--- src/rtl/bf16_feeder_pkg.sv ---
// Shared types and constants for the bf16 MAC operand feeder.
// Optional statistics counters are enabled with `define BF16_FEEDER_STATS_EN.
package bf16_feeder_pkg;

    localparam int unsigned BF16_W = 16;
    localparam int unsigned STAT_W = 16;

    typedef logic [BF16_W-1:0] bf16_t;

    typedef struct packed {
        logic  last;
        bf16_t a;
        bf16_t b;
    } pair_t;

    typedef enum logic [1:0] {
        ISSUE = 2'd0,
        DRAIN = 2'd1,
        HOLD  = 2'd2
    } feeder_state_t;

    localparam bf16_t BF16_ZERO = 16'h0000;
    localparam logic  CNTL_LOAD = 1'b1;
    localparam logic  CNTL_ACC  = 1'b0;

    // Saturating increment for the statistics counters
    function automatic logic [STAT_W-1:0] sat_inc(input logic [STAT_W-1:0] v);
        return (v == {STAT_W{1'b1}}) ? v : v + STAT_W'(1);
    endfunction

endpackage

--- src/rtl/bf16_pair_fifo.sv ---
// Synchronous FIFO of operand pairs; a push is refused whenever the FIFO is full,
// even if a pop happens in the same cycle.
module bf16_pair_fifo
    import bf16_feeder_pkg::*;
#(
    parameter int unsigned DEPTH = 4
) (
    input  logic                       clk,
    input  logic                       rst_n,
    input  logic                       push,
    input  pair_t                      push_data,
    input  logic                       pop,
    output pair_t                      head_c,
    output logic                       full,
    output logic                       empty,
    output logic [$clog2(DEPTH+1)-1:0] count
);

    localparam int unsigned AW = $clog2(DEPTH);
    localparam int unsigned CW = $clog2(DEPTH + 1);

    pair_t         mem [DEPTH];
    logic [AW-1:0] wr_ptr;
    logic [AW-1:0] rd_ptr;
    logic          do_push;
    logic          do_pop;
    logic [CW-1:0] count_nxt;

    always_comb begin
        do_push   = push && !full;
        do_pop    = pop && !empty;
        count_nxt = count + CW'(do_push) - CW'(do_pop);
    end

    assign head_c = mem[rd_ptr];

    always_ff @(posedge clk) begin
        if (do_push) begin
            mem[wr_ptr] <= push_data;
        end
    end

    // Pointers wrap naturally because DEPTH is a power of two
    always_ff @(posedge clk or negedge rst_n) begin
        if (!rst_n) begin
            wr_ptr <= '0;
            rd_ptr <= '0;
            count  <= '0;
            full   <= 1'b0;
            empty  <= 1'b1;
        end else begin
            if (do_push) begin
                wr_ptr <= wr_ptr + AW'(1);
            end
            if (do_pop) begin
                rd_ptr <= rd_ptr + AW'(1);
            end
            count <= count_nxt;
            full  <= (count_nxt == CW'(DEPTH));
            empty <= (count_nxt == '0);
        end
    end

endmodule

--- src/rtl/bf16_mac_feeder.sv ---
// Operand sequencer for the bf16 MAC: issues buffered pairs, marks vector starts,
// drains the MAC pipeline and holds the result. Define BF16_FEEDER_STATS_EN for counters.
module bf16_mac_feeder
    import bf16_feeder_pkg::*;
#(
    parameter int unsigned DEPTH   = 4,
    parameter int unsigned MAC_LAT = 1
) (
    input  logic        clk,
    input  logic        rst_n,
    input  logic        in_valid,
    output logic        in_ready,
    input  logic [15:0] in_a,
    input  logic [15:0] in_b,
    input  logic        in_last,
    output logic [15:0] mac_a,
    output logic [15:0] mac_b,
    output logic        mac_cntl,
    input  logic [15:0] mac_out,
    output logic        res_valid,
    output logic [15:0] res_data,
    input  logic        res_ready
`ifdef BF16_FEEDER_STATS_EN
    ,
    output logic [15:0] vec_count,
    output logic [15:0] pair_count
`endif
);

    localparam int unsigned CW = $clog2(DEPTH + 1);
    localparam int unsigned DW = (MAC_LAT < 2) ? 1 : $clog2(MAC_LAT + 1);

    feeder_state_t state;
    logic          first_flag;
    logic [DW-1:0] drain_cnt;

    pair_t         push_data;
    pair_t         head_c;
    logic          fifo_full;
    logic          fifo_empty;
    logic [CW-1:0] fifo_count;
    logic          pop_c;

    always_comb begin
        push_data      = '0;
        push_data.last = in_last;
        push_data.a    = in_a;
        push_data.b    = in_b;
        pop_c          = (state == ISSUE) && !fifo_empty;
    end

    assign in_ready = !fifo_full;

    bf16_pair_fifo #(
        .DEPTH (DEPTH)
    ) u_fifo (
        .clk       (clk),
        .rst_n     (rst_n),
        .push      (in_valid),
        .push_data (push_data),
        .pop       (pop_c),
        .head_c    (head_c),
        .full      (fifo_full),
        .empty     (fifo_empty),
        .count     (fifo_count)
    );

    // Sequencer: bubbles (+0.0, accumulate) are the default on every cycle nothing issues
    always_ff @(posedge clk or negedge rst_n) begin
        if (!rst_n) begin
            state      <= ISSUE;
            first_flag <= 1'b1;
            drain_cnt  <= '0;
            mac_a      <= BF16_ZERO;
            mac_b      <= BF16_ZERO;
            mac_cntl   <= CNTL_ACC;
            res_valid  <= 1'b0;
            res_data   <= BF16_ZERO;
        end else begin
            mac_a    <= BF16_ZERO;
            mac_b    <= BF16_ZERO;
            mac_cntl <= CNTL_ACC;
            case (state)
                ISSUE: begin
                    if (pop_c) begin
                        mac_a      <= head_c.a;
                        mac_b      <= head_c.b;
                        mac_cntl   <= first_flag ? CNTL_LOAD : CNTL_ACC;
                        first_flag <= head_c.last;
                        if (head_c.last) begin
                            state     <= DRAIN;
                            drain_cnt <= DW'(MAC_LAT);
                        end
                    end
                end
                DRAIN: begin
                    if (drain_cnt == '0) begin
                        res_data  <= mac_out;
                        res_valid <= 1'b1;
                        state     <= HOLD;
                    end else begin
                        drain_cnt <= drain_cnt - DW'(1);
                    end
                end
                HOLD: begin
                    if (res_ready) begin
                        res_valid <= 1'b0;
                        state     <= ISSUE;
                    end
                end
                default: state <= ISSUE;
            endcase
        end
    end

`ifdef BF16_FEEDER_STATS_EN
    // Saturating vector and issued-pair counters
    always_ff @(posedge clk or negedge rst_n) begin
        if (!rst_n) begin
            vec_count  <= '0;
            pair_count <= '0;
        end else begin
            if (res_valid && res_ready) begin
                vec_count <= sat_inc(vec_count);
            end
            if (pop_c) begin
                pair_count <= sat_inc(pair_count);
            end
        end
    end
`endif

    a_full_matches_count: assert property (@(posedge clk) disable iff (!rst_n)
        fifo_full == (fifo_count == CW'(DEPTH)));

endmodule

--- config.mk ---
export PLATFORM = ihp-sg13g2
export DESIGN_NAME = bf16_mac_feeder
export DESIGN_NICKNAME = d
export VERILOG_FILES = /design/src/rtl/bf16_feeder_pkg.sv /design/src/rtl/bf16_pair_fifo.sv /design/src/rtl/bf16_mac_feeder.sv
export SDC_FILE = /design/constraint.sdc
export NUM_CORES = 1
export LEC_CHECK = 0
export BUFFER_PORTS_ARGS = -buffer_cell sg13g2_buf_2
export CAP_MARGIN = 10
export CORE_ASPECT_RATIO = 1.75
export CORE_MARGIN = 18
export CORE_UTILIZATION = 52
export CTS_CLUSTER_SIZE = 7
export DETAILED_ROUTE_END_ITERATION = 16
export PLACE_DENSITY = 0.84
export SLEW_MARGIN = 20
export SYNTH_ARGS = -nofsm -noshare
export SYNTH_HDL_FRONTEND = slang
export SYNTH_SLANG_ARGS = --single-unit
--- constraint.sdc ---
create_clock -name clk -period 1.2 [get_ports clk]
set_clock_uncertainty 0.1 [all_clocks]
set_input_delay 0.3 -clock clk [delete_from_list [all_inputs] [get_ports clk]]
set_output_delay 0.3 -clock clk [all_outputs]
set_load 0.01 [all_outputs]
Word level (Yosys, flattened, before mapping)

Memories as Yosys holds them, arrays and structs flattened.
Cells that the tools add are included.

Add/subtract/negate cells: 5
Equal/unequal tests: 7
Multiplexer cells: 21
Bitwise operators: 1
Reduce and logical (&&, ||, !) cells: 14

Operators with widths:

| operator                                            | number |
|---|---|
| two-way mux 16 bit                                  | 4 |
| two-way mux 1 bit                                   | 10 |
| two-way mux 2 bit                                   | 4 |
| != test 2 bit, second input constant                | 3 |
| case mux 2 bit (3 select lines)                     | 1 |
| AND reduction 3 bit                                 | 2 |
| adder 2 x 1 -> 2 bit, second input constant         | 2 |
| case mux 1 bit (2 select lines)                     | 2 |
| AND reduction 2 bit                                 | 2 |
| AND reduction 4 bit                                 | 1 |
| nonzero test 2 bit                                  | 2 |
| adder 3 x 1 -> 3 bit                                | 1 |
| equality test 3 bit, second input constant          | 1 |
| logical AND 1 bit                                   | 3 |
| logical NOT 3 bit                                   | 1 |
| subtractor 3 x 1 -> 3 bit                           | 1 |
| equality test 2 x 1 -> 1 bit, second input constant | 1 |
| equality test 2 bit, second input constant          | 1 |
| logical NOT 1 bit                                   | 2 |
| logical NOT 2 bit                                   | 1 |
| != test 2 x 1 -> 1 bit, second input constant       | 1 |
| NOT 1 bit                                           | 1 |
| subtractor 1 bit, second input constant             | 1 |

Bits in registers: 63
Bits in writable memories: 132
Input bits: 53
Output and inout port bits: 51
Word-level logic and storage cells: 62
Memories: 1

Memories:

| name       | depth | bits a word | rd ports | clocked after Yosys merged registers in | write ports | line                 | source |
|---|---|---|---|---|---|---|---|
| u_fifo.mem | 4     | 33          | 1        | 0                                       | 1           | bf16_pair_fifo.sv:22 | `pair_t mem [DEPTH];` |

Longest topological paths before layout

Gate-level depths: netlist (run 1).

Depth after elaboration: 5
Depth in mapped cells: 6
Mapped depth without buffers: 4

By module

A second synthesis (run 1) with hierarchy kept.

Cells, all modules: 496
Area total of the unflattened synthesis: 15191.9 µm²

By module, submodules not included:

| module          | instances | cells an instance | area an instance (µm²) | seq. area each (µm²) |
|---|---|---|---|---|
| bf16_pair_fifo  | 1         | 369               | 11688.3                | 6907.4 |
| bf16_mac_feeder | 1         | 127               | 3503.6                 | 2645.4 |

Worst setup path after synthesis (run 1)

OpenSTA, ideal clock, no wires.

Path kind: in2reg
Start point: in in_valid
End point: mem u_fifo.mem[3][10] (netlist bit)
Data arrival time: 928 ps
Slack: 50 ps
Stages on the path: 6
Path buffers: 2
Path through: nor2b_2 -> nand2_2 -> nor2_2 -> buf_8 -> buf_16 -> mux2_1

Longest elaborated chain between the ends: 3

Ends and longest elaborated chain:

| what                                    | line                  | source |
|---|---|---|
| start, declared                         | bf16_mac_feeder.sv:11 | `input logic in_valid,` |
| logical AND 1 bit                       | bf16_pair_fifo.sv:30  | `do_push = push && !full;` |
| two-way mux 1 bit                       | bf16_pair_fifo.sv:38  | `if (do_push) begin` |
| two-way mux 1 bit (implied by the code) | bf16_pair_fifo.sv:39  | `mem[wr_ptr] <= push_data;` |
| end, declared                           | bf16_pair_fifo.sv:22  |  |

No other way between the ends.

Final worst setup path (run 1)

Start point: reg u_fifo.full
End point: mem u_fifo.mem[0][1] (netlist bit)

Longest elaborated chain between the ends: 4

Ends and longest elaborated chain:

| what                                    | line                 | source |
|---|---|---|
| start, declared                         | bf16_pair_fifo.sv:14 | `output logic full,` |
| start signal, assigned                  | bf16_pair_fifo.sv:59 | `full <= (count_nxt == CW'(DEPTH));` |
| logical NOT 1 bit                       | bf16_pair_fifo.sv:30 |  |
| logical AND 1 bit                       | bf16_pair_fifo.sv:30 |  |
| two-way mux 1 bit                       | bf16_pair_fifo.sv:38 |  |
| two-way mux 1 bit (implied by the code) | bf16_pair_fifo.sv:39 |  |

No other way between the ends.

==> results of run 1 <==
## kinds of logic after synthesis
group / count (synthesis)
AOI/OAI and AO/OA: 12
buffers and inverters: 37
DFF: 195
other: 1
xor gates and xnor gates: 9
and+or+nand+nor: 64
muxes: 183
## cells in the mapped netlist, types with 4 or more instances
cell	count
buf_8	9
mux4_1	32
nor2_1	6
xnor2_1	6
buf_4	6
dfrbpq_1	195
buf_1	4
nand2_1	5
inv_1	5
mux2_1	145
buf_16	12
mux2_2	6
and2_1	34
a21oi_1	6
nor3_1	6
## layer usage
metal	GRT usage	share of wire	up-vias
Metal1	-	-	2511
Metal2	0.212	0.59	2170
Metal3	0.109	0.40	27
Metal4	0	0.0040	0
Metal5	0	0	-
## final cells by class
type,count,area [µm²]
clock inverter,3,16.3
inverter,5,27.2
sequential,195,9550
multi-input combinational,268,4840
timing repair buffer,174,2000
fill,1221,9900
tie,132,958
clock buffer,49,1500
## critical path, cell delays in order (launching register included)
cell	delay, ns
dfrbpq_1	0.19
inv_1	0.07
nand2_2	0.09
nor3_2	0.11
buf_4	0.17
buf_2	0.11
mux2_1	0.17
## power groups by stage
stage | sequential [mW] | combinational [mW] | clock [mW]
CTS | 14.3 | 6.95 | 5.95
detailed placement | 14.4 | 6.86 | 0
floorplan | 14.1 | 5.39 | 0
finish | 14.3 | 6.93 | 5.89
global placement | 14.2 | 6.68 | 0
global route | 14.5 | 7.46 | 6.22
## path summary, 6_finish.rpt
check / start / to
max reg2reg: u_fifo.full$_DFF_PN0_ / u_fifo.mem[0][1]$_DFFE_PP_
max in group asynchronous: rst_n / res_valid$_DFFE_PN0P_
min in group asynchronous: rst_n / res_data[4]$_DFFE_PN0P_
min reg2reg: first_flag$_DFFE_PN1P_ / mac_cntl$_DFF_PN0_
min: mac_out[10] / res_data[10]$_DFFE_PN0P_
max: u_fifo.full$_DFF_PN0_ / u_fifo.mem[0][1]$_DFFE_PP_
## per-stage QoR
step | setup TNS [ns] | hold slack, ns | total power, mW | util
2_1_floorplan | 0 | 0.136 | 19.4 | -
5_1_grt | -0.00156 | 0.00368 | 28.2 | 0.656
6_report | 0 | 0.0300 | 27.1 | 0.656
3_3_place_gp | -7.50 | 0.146 | 20.8 | 0.601
3_5_place_dp | -6.23 | 0.160 | 21.2 | 0.601
4_1_cts | 0 | 0.00214 | 27.2 | 0.654
## timing repair
| action | CTS | global route |
|---|---|---|
| endpoints found under the hold margin | 0 | 2 |
| setup endpoints to repair | 1 | 71 |
| hold buffers | 0 | 2 |
| resized for setup | 1 | 6 |
## state kept, by name (all words and copies together), names as in the netlist, 2 cells and up
register and flops:
u_fifo.mem 132, mac_a 16, mac_b 16, res_data 16
u_fifo.count 3, state 2, u_fifo.rd_ptr 2, u_fifo.wr_ptr 2
==> impl_results.md, run 1 <==
* Status: finished with violations
* Failing checks: max-fanout violations
* Hold Path Class: in -> reg
* First-pass GRT wire length at 38,200 µm
* Root Driver: buf_8
* Most frequent cells in the layout: dfrbpq_1 (195), mux2_1 (145), tiehi (132)
* Hold Crit Depth at 2
* Synthesis-to-finish area growth at 23.6%
* Initial Util at 0.531
* DP HPWL at 18,100 µm
* Max-fanout violation count at 1
* Syn_area_per_cell at 30.5 µm²
* Clock latency on the worst-skew pair at 0.37 ns
* Worst-Margin Slew at 0.271 ns
* P_int at approximately 22 mW
* Largest net degree at the start of global routing at 17
* Leak at ~800 nW
* DRC at 0
* # Taps at 0
* Post-synthesis xor/xnor area fraction at 0.00854
* Clock Path Buffers at 3
* Core ar. at 28,800 µm²
* Non-filler cells, final at 826
* Relative slew slack at 0.892
* Maximum VDD drop at 24,600 µV
* Total track usage at 0.0769
* Final Cell Area at 18,900 µm²
* Top-area cell type share of the netlist area at 0.625
* Final ANT Viol Nets at 0
* Clk slew on worst S/H paths at 0.03 ns
* Tmin final at 1.13 ns
* WL Metal2 at 14,400 µm
* Final Hold Vio Count at 0
* Syn Std Cell Area at ~15,000 µm²
* Sequential share of the synthesized area at 0.625
* Total routed wirelength at 24,200 µm
* Die Height at 263 µm
* DP Area at roughly 17,000 µm²
* Worst R2R Path Depth at 6
* Largest family of logic cells by synthesized area: multiplexers
* Setup ws final at 0.0746 ns
* Seq cells post-synth at 195
* Post-synthesis mux area share at 0.260
* H-tree depth at 5
* Top post-synthesis cells by area: dfrbpq_1 (62%), mux2_1 (17%), mux4_1 (8.0%), buf_16 (3.6%), and2_1 (2.0%)
* Simple-Gate Fraction of Synth Area at 0.0395
* Commonest non-fill, non-tap cell in the layout: dfrbpq_1
* DR WL Metal4 at 97 µm
* Vias in the first global route at ~5,300
* Synth warnings at 1
* Sw frac at 0.202
* Yosys top cell by area: dfrbpq_1
* Pwr/cell area at about 1400 nW/µm²
* Nets@finish at between 800 and 900
* WP data arrival at between 1 and 1.5 ns
* Die footprint at 43,500 µm²
* GP Congestion at ~0.54
* Vias post-DR at 4,708
* Post-DR vias/cell at 5.70
* Gr ovfl total at 0
* Clock power share at 0.217
* Initial antenna violation count at 0
* Crit end category: flip-flop
* Compound-Gate Fraction of Synth Area at 0.00783
* CP required at approximately 1.3 ns
* Reg2reg setup slack at 0.07 ns
* PortBufs at roughly 100
* Num Clock Sinks at 195
* Synth cell types at 32
* First-pass DRT Iterations at 4
* Crit path kind: reg -> reg
* Final worst-path cycle share at 0.938
* Critical path startpoint category: flip-flop
* Wire length on Metal3 at 9770 µm
* Fmax at 0.889 GHz
* Post CTS Setup Buffer Count at 0
* DR WL/cell at 29.3 µm
* Max Cap Viol at 0
* DP Worst Slack at -0.118 ns
* Die X at about 170 µm
* Row cnt at 59
* Comb pwr share at 0.256
* Dpl cells at a little under 800
* Fin. max-slew vios at 0
* Cells after Synth at 501
* CTS tree: built
* Layout cell share with drive strength beyond 1 at 0.264
* Final setup viols at 0
* Initial DRC count at 172
* Sw Pwr at 5.47 mW
* Ys flop type: dfrbpq_1
* Diode count at 0
* CTS Buf Count at 49
* I/O pins at 104
* Sequential share of power at 0.527
* Crit Path Max Fanout at 7
Note: power is estimated with default switching activity, not from simulation.
==> run 2: changes to the inputs <==
REMOVE_ABC_BUFFERS = 1   (was default)
==> run 2 against run 1 <==
Net effect: non-clock buffer count down 1; the run still ends with max-fanout violations unresolved; worst hold slack about the same; total power up 0.72%; cell area up 0.82%; die area unchanged; largest cell class unchanged.
==> impl_results.md, run 2 (synthesis gave the netlist of run 1 again) <==
* Status: finished with violations
* Failing checks: max-fanout violations
* Critical path startpoint category: flip-flop
* Die footprint at 43,500 µm² (unchanged)
* Synthesis-to-finish area growth at 24.6%
* CTS tree: built
* Largest net degree at the start of global routing at 17 (unchanged)
* Initial DRC count at 211 (+23%)
* DP HPWL at 18,500 µm (+1.9%)
* H-tree depth at 5 (unchanged)
* Crit end category: flip-flop
* Gr ovfl total at 0 (unchanged)
* DR WL/cell at 30.7 µm (+4.4%)
* Row cnt at 59 (unchanged)
* Relative slew slack at 0.931 (+0.0391)
* WP data arrival at 1.28 ns (about the same)
* DP Worst Slack at -0.0801 ns (+0.0379 ns)
* Die X at 166 µm (unchanged)
* Maximum VDD drop at 22,800 µV (-7.0%)
* Vias in the first global route at 5,393 (+0.97%)
* Pwr/cell area at 1430 nW/µm² (about the same)
* First-pass GRT wire length at 39,300 µm (+2.9%)
* Layout cell share with drive strength beyond 1 at 0.262 (-0.00210)
* Total routed wirelength at 25,300 µm (+4.3%)
* Fmax at 0.877 GHz (-1.3%)
* Commonest non-fill, non-tap cell in the layout: dfrbpq_1
* Final ANT Viol Nets at 0 (unchanged)
* Clock latency on the worst-skew pair at 0.37 ns (about the same)
* Post CTS Setup Buffer Count at 0 (unchanged)
* Worst-Margin Slew at 0.173 ns (-0.0981 ns)
* Die Height at 263 µm (unchanged)
* Initial Util at 0.531 (unchanged)
* Clk slew on worst S/H paths at 0.03 ns (about the same)
* Final worst-path cycle share at 0.950 (+0.0123)
* Hold Path Class: in -> reg
* DRC at 0 (unchanged)
* Nets@finish at 877 (-0.11%)
* Num Clock Sinks at 195 (unchanged)
* GP Congestion at 0.546 (+1.6%)
* Crit Path Max Fanout at 5 (-2)
* CTS Buf Count at 49 (unchanged)
* Diode count at 0 (unchanged)
* First-pass DRT Iterations at 4 (unchanged)
* Max-fanout violation count at 1 (unchanged)
* Vias post-DR at 4,736 (+0.59%)
* Max Cap Viol at 0 (unchanged)
* Most frequent cells in the layout: dfrbpq_1 (194), mux2_1 (145), tiehi (132)
* DP Area at 17,400 µm² (+0.23%)
* # Taps at 0 (unchanged)
* Crit path kind: reg -> reg
* Tmin final at 1.14 ns (+0.0147 ns)
* PortBufs at 103 (unchanged)
* Total track usage at 0.0796 (+0.00271)
* Fin. max-slew vios at 0 (unchanged)
* Top reg by flops: u_fifo.mem
* Initial antenna violation count at 0 (unchanged)
* Final setup viols at 0 (unchanged)
* Reg2reg setup slack at 0.06 ns (about the same)
* Core ar. at 28,800 µm² (unchanged)
* Final Hold Vio Count at 0 (unchanged)
* I/O pins at 104 (unchanged)
* CP required at 1.34 ns (about the same)
* Setup ws final at 0.0598 ns (-0.0147 ns)
* Max FFs per register at 132 (unchanged)
* Clock Path Buffers at 3 (unchanged)
* Root Driver: buf_8
* RSZ-0062 raised after global routing: false
* Post-DR vias/cell at 5.74 (+0.72%)
* Final Cell Area at 19,100 µm² (+0.82%)
* Leak at 792 nW (+0.30%)
run 2: changes by cell type in the layout (fill, tap and decap cells not counted), moves of 3 or more:
cell           change
buf_8             +15
buf_2             -13
dlygate4sd3_1      +7
buf_1              -6
buf_16             -3
run 2: per-stage QoR:
stage / setup TNS (ns) / std cells / power, mW / util / hold WS, ns
final: 0 / 825 / 27.3 / 0.662 / 0.0302
after global routing: 0 / 825 / 28.4 / 0.662 / -0.00234
after CTS: 0 / 819 / 27.4 / 0.657 / 0.00179
after detailed placement: -6.74 / 764 / 21.4 / 0.603 / 0.170
after global placement: -4.41 / 764 / 21.1 / 0.603 / 0.148
after floorplan: -143.82 / 600 / 19.0 / - / 0.136
run 2: critical path, cell delays in order, from the launching register on:
cell and delay (ns):
dfrbpq_2 0.19, inv_1 0.06, nand2_2 0.10, nor3_2 0.12, buf_4 0.15, buf_1 0.11, mux2_1 0.18
run 2: what timing repair did:
| action | 4_1_cts | 5_1_grt |
|---|---|---|
| hold buffers | 3 | 6 |
| pin swaps | 0 | 0 |
| endpoints found under the setup margin | 2 | 40 |
| resized for setup | 1 | 7 |
| endpoints found under the hold margin | 3 | 6 |
run 2: cell type report:
class / count / area [µm²]
fill: 1188 / 9750
sequential: 195 / 9550
multi-input combinational: 268 / 4840
timing repair buffer: 173 / 2150
clock buffer: 49 / 1500
tie: 132 / 958
inverter: 5 / 27.2
clock inverter: 3 / 16.3
run 2: power breakdown:
| group | internal (mW) | switching (mW) | total (mW) |
|---|---|---|---|
| combinational | 4.59 | 2.53 | 7.12 |
| sequential | 13.2 | 1.12 | 14.3 |
| clock | 3.96 | 1.90 | 5.86 |
| total | 21.7 | 5.55 | 27.3 |
run 2: final timing paths:
path | end | cells past startpoint | from
worst max-delay path | u_fifo.mem[0][19]$_DFFE_PP_ | 6 | u_fifo.full$_DFF_PN0_
worst min-delay path | res_data[11]$_DFFE_PN0P_ | 2 | mac_out[11]
worst max register to register | u_fifo.mem[0][19]$_DFFE_PP_ | 6 | u_fifo.full$_DFF_PN0_
worst min register to register | mac_cntl$_DFF_PN0_ | 1 | first_flag$_DFFE_PN1P_
max in group asynchronous | u_fifo.wr_ptr[1]$_DFFE_PN0P_ | 3 | rst_n
min in group asynchronous | mac_cntl$_DFF_PN0_ | 1 | rst_n
run 2: routing by layer:
| layer | routed length [µm] | share of wire | vias up | GRT usage |
|---|---|---|---|---|
| Metal5 | 0 | 0 | - | 0 |
| Metal4 | 203 | 0.0080 | 0 | 0.000735 |
| Metal3 | 10200 | 0.40 | 39 | 0.116 |
| Metal2 | 14900 | 0.59 | 2177 | 0.215 |
| Metal1 | - | - | 2520 | - |
==> run 3: changes to the inputs <==
ABC_AREA = 1   (was default)
==> run 3 against run 2 <==
Net effect: the flow still finishes with violations (max-fanout violations); maximum frequency increased by 1.1%; largest power group unchanged; highest routed layer is now Metal5; via count increased by 43%; count of clock-buffer cells in the layout unchanged.
==> impl_results.md, run 3 <==
* Status: finished with violations
* Failing checks: max-fanout violations
* Cells after Synth at 857 (+71%)
* DR WL/cell at 23.5 µm (-23%)
* Max FFs per register at 132 (unchanged)
* Most frequent cells in the layout: dfrbpq_1 (193), o21ai_1 (170), nand2_1 (143)
* Total track usage at 0.0878 (+0.00827)
* Initial antenna violation count at 0 (unchanged)
* Synth warnings at 1 (unchanged)
* Leak at 777 nW (-1.8%)
* Vias in the first global route at 6,698 (+24%)
* Worst path bufs/invs at 5 (+2)
* Syn Std Cell Area at 15,400 µm² (+0.97%)
* Hold Path Class: in -> reg
* Post-DR vias/cell at 5.62 (-2.0%)
* GP Congestion at 0.523 (-4.2%)
* CP required at 1.34 ns (about the same)
* Crit end category: flip-flop
* Initial Util at 0.525 (-0.00572)
* First-pass GRT wire length at 44,700 µm (+14%)
* Largest net degree at the start of global routing at 17 (unchanged)
* Most numerous cell in the Yosys netlist: dfrbpq_1
* CTS Buf Count at 49 (unchanged)
* # Taps at 0 (unchanged)
* Top post-synthesis cells by area: dfrbpq_1 (62%), o21ai_1 (10%), nand2_1 (6.7%), a21oi_1 (3.9%), nand2b_1 (3.8%)
* WL Metal2 at 16,200 µm (+8.6%)
* Relative slew slack at 0.925 (-0.00584)
* DRC at 0 (unchanged)
* Sequential share of the synthesized area at 0.619 (-0.00602)
* Pwr/cell area at 1350 nW/µm² (-5.5%)
* Initial DRC count at 461 (+120%)
* Top delay family on crit path: buffers and inverters
* Worst-Margin Slew at 0.187 ns (+0.0147 ns)
* Root Driver: buf_8
* Most common library cells after synthesis: dfrbpq_1 (195), o21ai_1 (170), nand2_1 (143)
* CP max stage cell: dfrbpq_1
* Clk slew on worst S/H paths at 0.03 ns (about the same)
* Die X at 166 µm (+0.38%)
* I/O pins at 104 (unchanged)
* Non-filler cells, final at 1,203 (+46%)
* Top-area cell type share of the netlist area at 0.619 (-0.00602)
* Final Hold Vio Count at 0 (unchanged)
* Row cnt at 60 (+1.7%)
* Dpl cells at 1,144 (+50%)
* Top reg by flops: u_fifo.mem
* Syn_area_per_cell at 18.0 µm² (-41%)
* Synth cell types at 22 (-31%)
* CP Cell Sequence: inv_1, nand2_2, inv_2, nand3_1, buf_4, buf_4, buf_2, nand2_1, o21ai_1
* Total routed wirelength at 28,200 µm (+12%)
* Final ANT Viol Nets at 0 (unchanged)
* Yosys top cell by area: dfrbpq_1
* Die Height at 264 µm (+0.42%)
* Gr ovfl total at 0 (unchanged)
* Seq cells post-synth at 195 (unchanged)
* Wire length on Metal3 at 11,100 µm (+9.0%)
* Diode count at 0 (unchanged)
* DR WL Metal4 at 945 µm (+370%)
* Maximum VDD drop at 31,600 µV (+38%)
* Critical Path Max Stage Delay at 0.16 ns (-0.03 ns)
* Commonest non-fill, non-tap cell in the layout: dfrbpq_1
* Ys flop type: dfrbpq_1
* Worst hold slack at 0.0324 ns (+0.00220 ns)
* DP HPWL at 20,700 µm (+12%)
* H-tree depth at 5 (unchanged)
* Die footprint at 43,900 µm² (+0.80%)
* Fin. max-slew vios at 0 (unchanged)
* Critical path startpoint category: flip-flop
* Highest metal used: Metal5
* WP data arrival at 1.27 ns (about the same)
* Setup ws final at 0.0724 ns (+0.0125 ns)
* Max-fanout violation count at 1 (unchanged)
* Core ar. at 29,400 µm² (+2.1%)
* Crit Path Max Fanout at 8 (+3)
* Final worst-path cycle share at 0.940 (-0.0105)
* Vias post-DR at 6,766 (+43%)
* Final setup viols at 0 (unchanged)
* Clock latency on the worst-skew pair at 0.37 ns (about the same)
* CTS tree: built
* Layout cell share with drive strength beyond 1 at 0.182 (-0.0798)
* Fmax at 0.887 GHz (+1.1%)
* First-pass DRT Iterations at 6 (+2)
* Nets@finish at 1,255 (+43%)
* Cell mode on critical path: buf_4
* PortBufs at 103 (unchanged)
* DP Worst Slack at -0.0406 ns (+0.0394 ns)
* Synthesis-to-finish area growth at 24.7% (about the same)
* Max Cap Viol at 0 (unchanged)
* Num Clock Sinks at 195 (unchanged)
* Tmin final at 1.13 ns (-0.0125 ns)
* Crit path kind: reg -> reg
* Clock Path Buffers at 3 (unchanged)
-- run 3: final timing paths --
| check | from | end | slack, ns | cells past startpoint |
|---|---|---|---|---|
| max | u_fifo.full$_DFF_PN0_ | u_fifo.mem[2][8]$_DFFE_PP_ | 0.07 | 9 |
| min in group asynchronous | rst_n | mac_a[9]$_DFF_PN0_ | 0.09 | 1 |
| min | mac_out[9] | res_data[9]$_DFFE_PN0P_ | 0.03 | 2 |
| max reg2reg | u_fifo.full$_DFF_PN0_ | u_fifo.mem[2][8]$_DFFE_PP_ | 0.07 | 9 |
| max in group asynchronous | rst_n | mac_a[7]$_DFF_PN0_ | 0.55 | 3 |
| min reg2reg | first_flag$_DFFE_PN1P_ | mac_cntl$_DFF_PN0_ | 0.16 | 1 |
-- run 3: layer usage --
metal | global-route usage | vias up
Metal1 | - | 3523
Metal3 | 0.121 | 162
Metal4 | 0.000836 | 3
Metal5 | 0 | -
Metal2 | 0.246 | 3078
-- run 3: what timing repair did --
action,4_1_cts,5_1_grt
resized for setup,1,13
pin swaps,0,6
setup endpoints to repair,1,28
hold endpoints to repair,0,3
setup buffers,0,4
hold buffers,0,3
-- run 3: final cells by class --
type                       count  area, µm²
fill                        1366      10100
clock inverter                 3       16.3
tie                          132        958
multi-input combinational    522       4670
timing repair buffer         222       2100
clock buffer                  49       1500
sequential                   195       9560
inverter                      80        443
-- run 3: power breakdown --
part,total (mW),internal (mW),switching (mW)
Clock,5.88,3.96,1.92
Combinational,6.45,2.85,3.60
Sequential,13.7,12.8,0.911
Total,26.1,19.6,6.43
-- run 3: logic make-up after synthesis --
logic type                after synthesis  share of synthesized area
buffers and inverters                 139                     0.0788
AOI/OAI and AO/OA                     236                      0.139
xor gates and xnor gates                7                    0.00658
DFF                                   195                      0.619
muxes                                  16                     0.0188
and+or+nand+nor                       263                      0.138
other                                   1                   0.000470
-- run 3: metrics by stage --
stage / utilization / total power, mW / cell area (µm²) / TNS [ns]
6_report: 0.655 / 26.1 / 19300 / 0
5_1_grt: 0.655 / 27.4 / 19300 / -0.190
4_1_cts: 0.650 / 26.0 / 19100 / 0
3_5_place_dp: 0.598 / 20.0 / 17600 / -0.538
3_3_place_gp: 0.598 / 19.7 / 17600 / -0.0868
2_1_floorplan: - / 17.5 / 15600 / -152.72
